--- src/rtl/boton_pulsos.sv ---
// Two raw push-buttons to clean single-cycle count requests: 2-FF sync, debounce
// filter and per-button press FSM with optional auto-repeat. Index 1 = up, 0 = down.
//   state  | meaning
//   IDLE   | released, waiting for the debounced level to rise
//   HOLD   | pressed, first pulse issued, timing the auto-repeat delay
//   REPEAT | auto-repeating, one pulse every REPEAT_CYCLES
module boton_pulsos #(
  parameter int DEBOUNCE_CYCLES = 50000,
  parameter int HOLD_CYCLES     = 25000000,
  parameter int REPEAT_CYCLES   = 5000000,
  parameter bit REPEAT_EN       = 1'b1
) (
  input  logic       clk,
  input  logic       rst,
  input  logic       btn_up,
  input  logic       btn_down,
  output logic [1:0] sb,
  output logic [1:0] btn_level
);

  localparam int MAX_A = (DEBOUNCE_CYCLES > HOLD_CYCLES) ? DEBOUNCE_CYCLES : HOLD_CYCLES;
  localparam int MAX_C = (MAX_A > REPEAT_CYCLES) ? MAX_A : REPEAT_CYCLES;
  localparam int CW    = $clog2(MAX_C) + 1;

  localparam logic [CW-1:0] DB_LAST   = CW'(DEBOUNCE_CYCLES - 1);
  localparam logic [CW-1:0] HOLD_LAST = CW'(HOLD_CYCLES - 1);
  localparam logic [CW-1:0] REP_LAST  = CW'(REPEAT_CYCLES - 1);

  typedef enum logic [1:0] {
    IDLE   = 2'd0,
    HOLD   = 2'd1,
    REPEAT = 2'd2
  } state_t;

  logic [1:0] s1_q, s1_d;
  logic [1:0] s2_q, s2_d;
  logic [1:0] stable_q, stable_d;
  logic [1:0] sb_q, sb_d;
  logic [1:0] raw;
  logic [1:0][CW-1:0] cnt_q, cnt_d;
  logic [1:0][CW-1:0] tmr_q, tmr_d;
  state_t state_q [2];
  state_t state_d [2];

  always_comb begin
    s1_d     = {btn_up, btn_down};
    s2_d     = s1_q;
    stable_d = stable_q;
    cnt_d    = '0;
    tmr_d    = tmr_q;
    raw      = 2'b00;
    state_d[0] = state_q[0];
    state_d[1] = state_q[1];

    for (int b = 0; b < 2; b++) begin
      if (s2_q[b] != stable_q[b]) begin
        if (cnt_q[b] == DB_LAST) begin
          stable_d[b] = s2_q[b];
        end else begin
          cnt_d[b] = cnt_q[b] + CW'(1);
        end
      end

      // Release wins over any timer expiry, so no pulse is ever issued on release.
      case (state_q[b])
        IDLE: begin
          if (stable_q[b]) begin
            raw[b]     = 1'b1;
            tmr_d[b]   = '0;
            state_d[b] = HOLD;
          end
        end
        HOLD: begin
          if (!stable_q[b]) begin
            state_d[b] = IDLE;
          end else if (REPEAT_EN) begin
            if (tmr_q[b] == HOLD_LAST) begin
              raw[b]     = 1'b1;
              tmr_d[b]   = '0;
              state_d[b] = REPEAT;
            end else begin
              tmr_d[b] = tmr_q[b] + CW'(1);
            end
          end
        end
        REPEAT: begin
          if (!stable_q[b]) begin
            state_d[b] = IDLE;
          end else if (tmr_q[b] == REP_LAST) begin
            raw[b]   = 1'b1;
            tmr_d[b] = '0;
          end else begin
            tmr_d[b] = tmr_q[b] + CW'(1);
          end
        end
        default: state_d[b] = IDLE;
      endcase
    end

    sb_d = (raw == 2'b11) ? 2'b00 : raw;
  end

  always_ff @(posedge clk or negedge rst) begin
    if (!rst) begin
      s1_q       <= 2'b00;
      s2_q       <= 2'b00;
      stable_q   <= 2'b00;
      sb_q       <= 2'b00;
      cnt_q      <= '0;
      tmr_q      <= '0;
      state_q[0] <= IDLE;
      state_q[1] <= IDLE;
    end else begin
      s1_q       <= s1_d;
      s2_q       <= s2_d;
      stable_q   <= stable_d;
      sb_q       <= sb_d;
      cnt_q      <= cnt_d;
      tmr_q      <= tmr_d;
      state_q[0] <= state_d[0];
      state_q[1] <= state_d[1];
    end
  end

  assign sb        = sb_q;
  assign btn_level = stable_q;

endmodule

--- config.mk ---
export PLATFORM = ihp-sg13g2
export DESIGN_NAME = boton_pulsos
export DESIGN_NICKNAME = d
export VERILOG_FILES = /design/src/rtl/boton_pulsos.sv
export SDC_FILE = /design/constraint.sdc
export NUM_CORES = 1
export LEC_CHECK = 0
export ABC_AREA = 1
export BUFFER_PORTS_ARGS = -buffer_cell sg13g2_buf_4
export CAP_MARGIN = 0
export CORE_MARGIN = 25
export CORE_UTILIZATION = 49
export CTS_BUF_LIST = sg13g2_buf_2
export DETAILED_ROUTE_END_ITERATION = 7
export PLACE_DENSITY_LB_ADDON = 0.12
export SLEW_MARGIN = 25
export SYNTH_ARGS = -nofsm -noshare
export SYNTH_HDL_FRONTEND = slang
export SYNTH_SLANG_ARGS = --single-unit
--- constraint.sdc ---
create_clock -name clk -period 4.9 [get_ports clk]
set_clock_uncertainty 0.15 [all_clocks]
set_input_delay 1.47 -clock clk [delete_from_list [all_inputs] [get_ports clk]]
set_output_delay 1.47 -clock clk [all_outputs]
set_load 0.01 [all_outputs]
; Yosys cells after proc, flatten, opt, wreduce, memory -nomap -nowiden
; Index checks and enable logic that the tools add are counted.
[totals]
romBits = 0
mem_count = 0
latch_bits = 0
word_cells = 87
regBits = 116
ramBits = 0
[op_classes]
n_shift = 0
reduce_logical = 10
n_bitwise = 0
order_cmp = 0
add_sub_neg = 4
n_eq_ne = 23
div_mod_pow = 0
multipliers = 0
n_mux = 39
[ops]
columns = op, count
row1 = $mux W26, 14
row2 = $pmux W26 S3, 2
row3 = $add A26 B1 Y26 const B, 4
row4 = $eq A26 B16 Y1 const B, 2
row5 = $eq A26 B23 Y1 const B, 2
row6 = $eq A26 B25 Y1 const B, 2
row7 = $mux W2, 9
row8 = $ne A2 B2 Y1 const B, 8
row9 = $pmux W2 S3, 2
row10 = $mux W1, 10
row11 = $reduce_and A4 Y1, 2
row12 = $eq A2 B2 Y1 const B, 3
row13 = $ne A3 B3 Y1 const B, 2
row14 = $pmux W1 S3, 2
row15 = $reduce_and A3 Y1, 2
row16 = $reduce_bool A3 Y1, 2
row17 = $eq A2 B1 Y1 const B, 2
row18 = $logic_not A2 Y1, 2
row19 = $reduce_and A2 Y1, 2
row20 = $ne A1 B1 Y1, 2

; Longest topological paths before layout
[logic_depth]
depth_word = 6
ltp_mapped = 17
mapped_depth_nobuf = 17

; Worst setup path after synthesis
; OpenSTA, ideal clock, no wires.
[synth_timing]
kind = register -> output
from = register stable_q[0] (netlist: btn_level[0])
to = output port btn_level[0]
path_stages_with_launch = 1
arrival_ps = 207
slack_ps = 3073
path_cell_list = dfrbpq_1
[synth_lines]
columns = element, line
row1 = from (decl), 37  ; logic [1:0] stable_q, stable_d;
row2 = from (signal assigned), 116  ; stable_q <= stable_d;
row3 = to (decl), 18  ; output logic [1:0] btn_level
; No word-level cell between the ends.

; Worst setup path after layout
[layout_timing]
from = register stable_q[0] (netlist: btn_level[0])
to = output port btn_level[0]
; No word-level cell between the ends.

==> impl_results.rst <==
.. list-table::
   :header-rows: 1

   * - Metric
     - Value
   * - Switching part of the total power
     - 0.153
   * - Area Growth Syn to Fin
     - 7.33%
   * - Category of the worst setup path capture point
     - output pin
   * - Start point of the worst hold path
     - s1_q[1]$_DFF_PN0_
   * - Number of inserted diodes
     - 0
   * - Family with the most delay on the worst path
     - flip-flops
   * - Max-slew headroom
     - 0.878
   * - Maximum clock insertion buffer count
     - 3
   * - Critical register-to-register path startpoint
     - tmr_q[8]$_DFFE_PN0P_
   * - Crit Reg-Reg Endpoint
     - tmr_q[25]$_DFFE_PN0P_
   * - Biggest area consumer among synthesized cells
     - sg13g2_dfrbpq_1
   * - Final slew viol count
     - 0
   * - Least-Margin Pin Slew
     - 0.305 ns
   * - Arrival time of data at the critical path endpoint
     - approximately 0.78 ns
   * - Failing checks
     - fanout limit
   * - MaxCap Viol Count
     - 0
   * - TritonRoute pass-1 iters
     - 4
   * - Initial antenna violation count
     - 0
   * - Final Wtd Congestion
     - between 0.4 and 0.5
   * - Data required, critical path
     - 3.28 ns
   * - Fraction of synthesized cell area taken by the top area cell type
     - 0.551
   * - Net switching power
     - 269 uW
   * - Count of warnings emitted by yosys
     - 1
   * - Mean post-synth cell area
     - 15.2 sq um
   * - Starting Density
     - 0.497
   * - Placement Cell Area
     - 10600 sq um
   * - Register-to-register setup slack
     - 2.72 ns
   * - Number of nets produced by synthesis
     - approximately 700
   * - Pin count of the biggest net entering global routing
     - 17
   * - Worst VDD drop
     - 1690 uV
   * - Aggregate negative setup slack
     - 0 ns
   * - XOR/XNOR share of the synthesized area
     - 0.00985
   * - # clock sinks
     - 116
   * - Setup repair after global routing missed its margin
     - no
   * - Wire length of the first global-routing pass
     - around 27 mm
   * - Total setup violations reported at the end of the flow
     - 0
   * - Primary flip-flop cell chosen by synthesis mapping
     - sg13g2_dfrbpq_1
   * - Worst setup path category
     - reg -> out
   * - Final nets
     - 760
   * - Launching element type of the critical path
     - flop
   * - Internal power summed over all cells
     - about 1500 uW
   * - Outcome
     - finished, violations left
   * - Global routing usage summed across all routing layers
     - 0.0589
   * - Clock transition at the register clock pins on the worst setup and hold paths after CTS
     - 0.05 ns
   * - Design area
     - 11100 sq um
   * - Hold path cells
     - 0
   * - Yosys reg bits
     - 116
   * - Post-synthesis sequential area ratio
     - 0.551
   * - Maximum single-stage delay on the critical path
     - 0.24 ns
   * - Detailed placer's ending HPWL
     - 11.8 mm
   * - Post-route DRC violation count
     - 0
   * - Cell at the root of the clock tree
     - sg13g2_buf_2
   * - Sequential power share
     - 0.729
   * - Post-cts hold buffer count
     - 0
   * - CP bufs+invs
     - 1
   * - Routed wire length
     - 16.1 mm
   * - Share of the synthesized area in compound gates (AO/OA/AOI/OAI)
     - 0.0473
   * - Count leader, synth
     - sg13g2_nor2_1
   * - Number of top-level design ports
     - 8
   * - Cell count of the worst reg-to-reg path
     - 17
   * - Ordered cell list for the critical path
     - buf_4
   * - Number of max-fanout violations in the final report
     - 1
   * - Initial drt markers
     - 156
   * - Areal power density over the cells
     - 159 nW/um^2
   * - Insertion delay of the later-clocked pin in the worst-skew pair
     - roughly 0.41 ns
   * - Fraction of synthesized area in multiplexers
     - 0.00352
   * - Clock period minus worst slack
     - 2.40 ns
   * - Type of the worst min-delay path
     - reg -> reg
   * - Die area
     - 38100 sq um
   * - Total clock buffers created by CTS
     - 49
   * - Vias
     - 4660
   * - Area fraction in and, or, nand and nor cells after synthesis
     - 0.332
   * - Via density per instance
     - 6.08
   * - Terminating pin of the worst hold path
     - s2_q[1]$_DFF_PN0_
   * - Port buffer count
     - 7
   * - Via count of the first global-routing pass
     - 4781
   * - Highest-delay cell along the critical path
     - sg13g2_dfrbpq_1
   * - Core footprint
     - 20800 sq um
   * - Total overflow reported by the global router
     - 0
   * - Leading cell types by total area after synthesis
     - sg13g2_dfrbpq_1 55%, sg13g2_nor2_1 8.4%, sg13g2_nor3_1 6.6%
   * - Gates resized, CTS repair
     - 0
   * - Post-CTS setup repair buffer count
     - 0
   * - Post-Syn Instances
     - between 600 and 700
   * - Count of different cell masters after synthesis
     - 30
   * - Main combinational cell family by area after synthesis
     - simple AND/OR/NAND/NOR gates
   * - Gate power share
     - 0.014
   * - Fraction of layout instances using a drive strength above 1
     - 0.114
   * - Clock tree from TritonCTS
     - built
   * - Number of nets with antenna violations after detailed routing
     - 0
   * - Wirelength per Cell
     - 21.0 microns
   * - Taps Inserted
     - 0
   * - H-Tree Level Count
     - 5
   * - Ratio of final minimum period to clock period
     - 0.490
   * - Maximum achievable frequency
     - 0.417 GHz
   * - Most frequent cells after synthesis
     - 120 x sg13g2_nor2_1, 116 x sg13g2_dfrbpq_1, 100 x sg13g2_inv_1, 78 x sg13g2_nand2_1, 75 x sg13g2_nor3_1
   * - Die Y-Extent
     - between 150 and 200 microns
   * - Number of hold-slack violations in the final timing report
     - 0
   * - Cell leakage power
     - 0.637 uW
   * - Number of rows in the core area
     - 38
   * - Crit Path Max Fanout
     - 4
   * - DIE WIDTH
     - roughly 200 microns
   * - Clk pwr share
     - 0.258
   * - Syn Std Cell Area
     - 10300 sq um
power groups by stage:
stage | combinational [uW] | sequential [uW] | clock (uW)
after floorplan | 6.10 | 1300 | 0
after global placement | 24.1 | 1300 | 0
after detailed placement | 24.6 | 1300 | 0
after CTS | 24.9 | 1280 | 460
after global routing | 27.7 | 1280 | 514
final | 24.2 | 1280 | 452
metrics by stage:
step | util | instances | hold WS (ns) | setup WS, ns | power (uW)
after detailed placement | 0.509 | 705 | 0.0382 | 2.26 | 1320
after global routing | 0.534 | 766 | 0.0493 | 2.39 | 1820
after global placement | 0.509 | 705 | 0.0349 | 2.28 | 1320
final | 0.534 | 766 | 0.0478 | 2.50 | 1760
after CTS | 0.534 | 766 | 0.0498 | 2.46 | 1760
after floorplan | - | 678 | 0.0336 | 3.07 | 1310
cells in the final DEF, fill, tap and decap left out, types with 3 or more instances in the layout:
cell / Yosys / final
sg13g2_nand2_1: 78 / 78
sg13g2_nand3_1: 36 / 36
sg13g2_buf_1: 6 / 26
sg13g2_nand4_1: 13 / 13
sg13g2_a21oi_1: 23 / 23
sg13g2_and2_1: 10 / 10
sg13g2_nor2_2: 8 / 8
sg13g2_nor3_2: 9 / 9
sg13g2_buf_4: 0 / 7
sg13g2_nor3_1: 75 / 75
sg13g2_buf_2: 0 / 49
sg13g2_nand2b_1: 6 / 6
sg13g2_inv_1: 100 / 112
sg13g2_nor2b_2: 4 / 4
sg13g2_xor2_1: 3 / 3
sg13g2_nor2_1: 120 / 120
sg13g2_o21ai_1: 25 / 25
sg13g2_dfrbpq_1: 116 / 116
sg13g2_nor4_1: 14 / 14
sg13g2_xnor2_1: 4 / 4
sg13g2_nor2b_1: 7 / 7
sg13g2_nand2_2: 8 / 8
cell families (layout without fill, tap and decap cells):
logic type / after synthesis / after routing
AND/OR/NAND/NOR: 395 / 395
flip-flops: 116 / 116
buffers and inverters: 106 / 194
AO/OA/AOI/OAI: 52 / 52
XOR/XNOR: 7 / 7
multiplexers: 2 / 2
area by class of cell:
cell class              instances  area [sq um]
clock inverters                12          65.3
inverters                     100           544
fillers                      1198          9680
repair buffers                 33           290
clock buffers                  49           445
flip-flops and latches        116          5680
multi-input cells             456          4050
registers in the layout, summed over array words and instances (netlist names):
name and cells:
cnt_q 52, tmr_q 52, state_q 4, btn_level 2, s1_q 2, s2_q 2, sb 2
layer usage:
layer | track usage | part of all wire | routed length (microns)
Metal2 | 0.138 | 0.50 | 8110
Metal3 | 0.101 | 0.47 | 7540
Metal4 | 0.000343 | 0.027 | 439
Metal5 | 0 | 0 | 0
worst max path at each step:
stage	cells past startpoint	end	slack, ns	from
global route	1	btn_level[0]	2.39	btn_level[0]$_DFFE_PN0P_
detailed placement	4	tmr_q[17]$_DFFE_PN0P_	2.26	rst
floorplan	0	btn_level[0]	3.07	btn_level[0]$_DFFE_PN0P_
CTS	1	btn_level[0]	2.46	btn_level[0]$_DFFE_PN0P_
finish	1	btn_level[0]	2.50	btn_level[0]$_DFFE_PN0P_
global placement	4	tmr_q[17]$_DFFE_PN0P_	2.28	rst
Note: power is estimated with default switching activity, not from simulation.
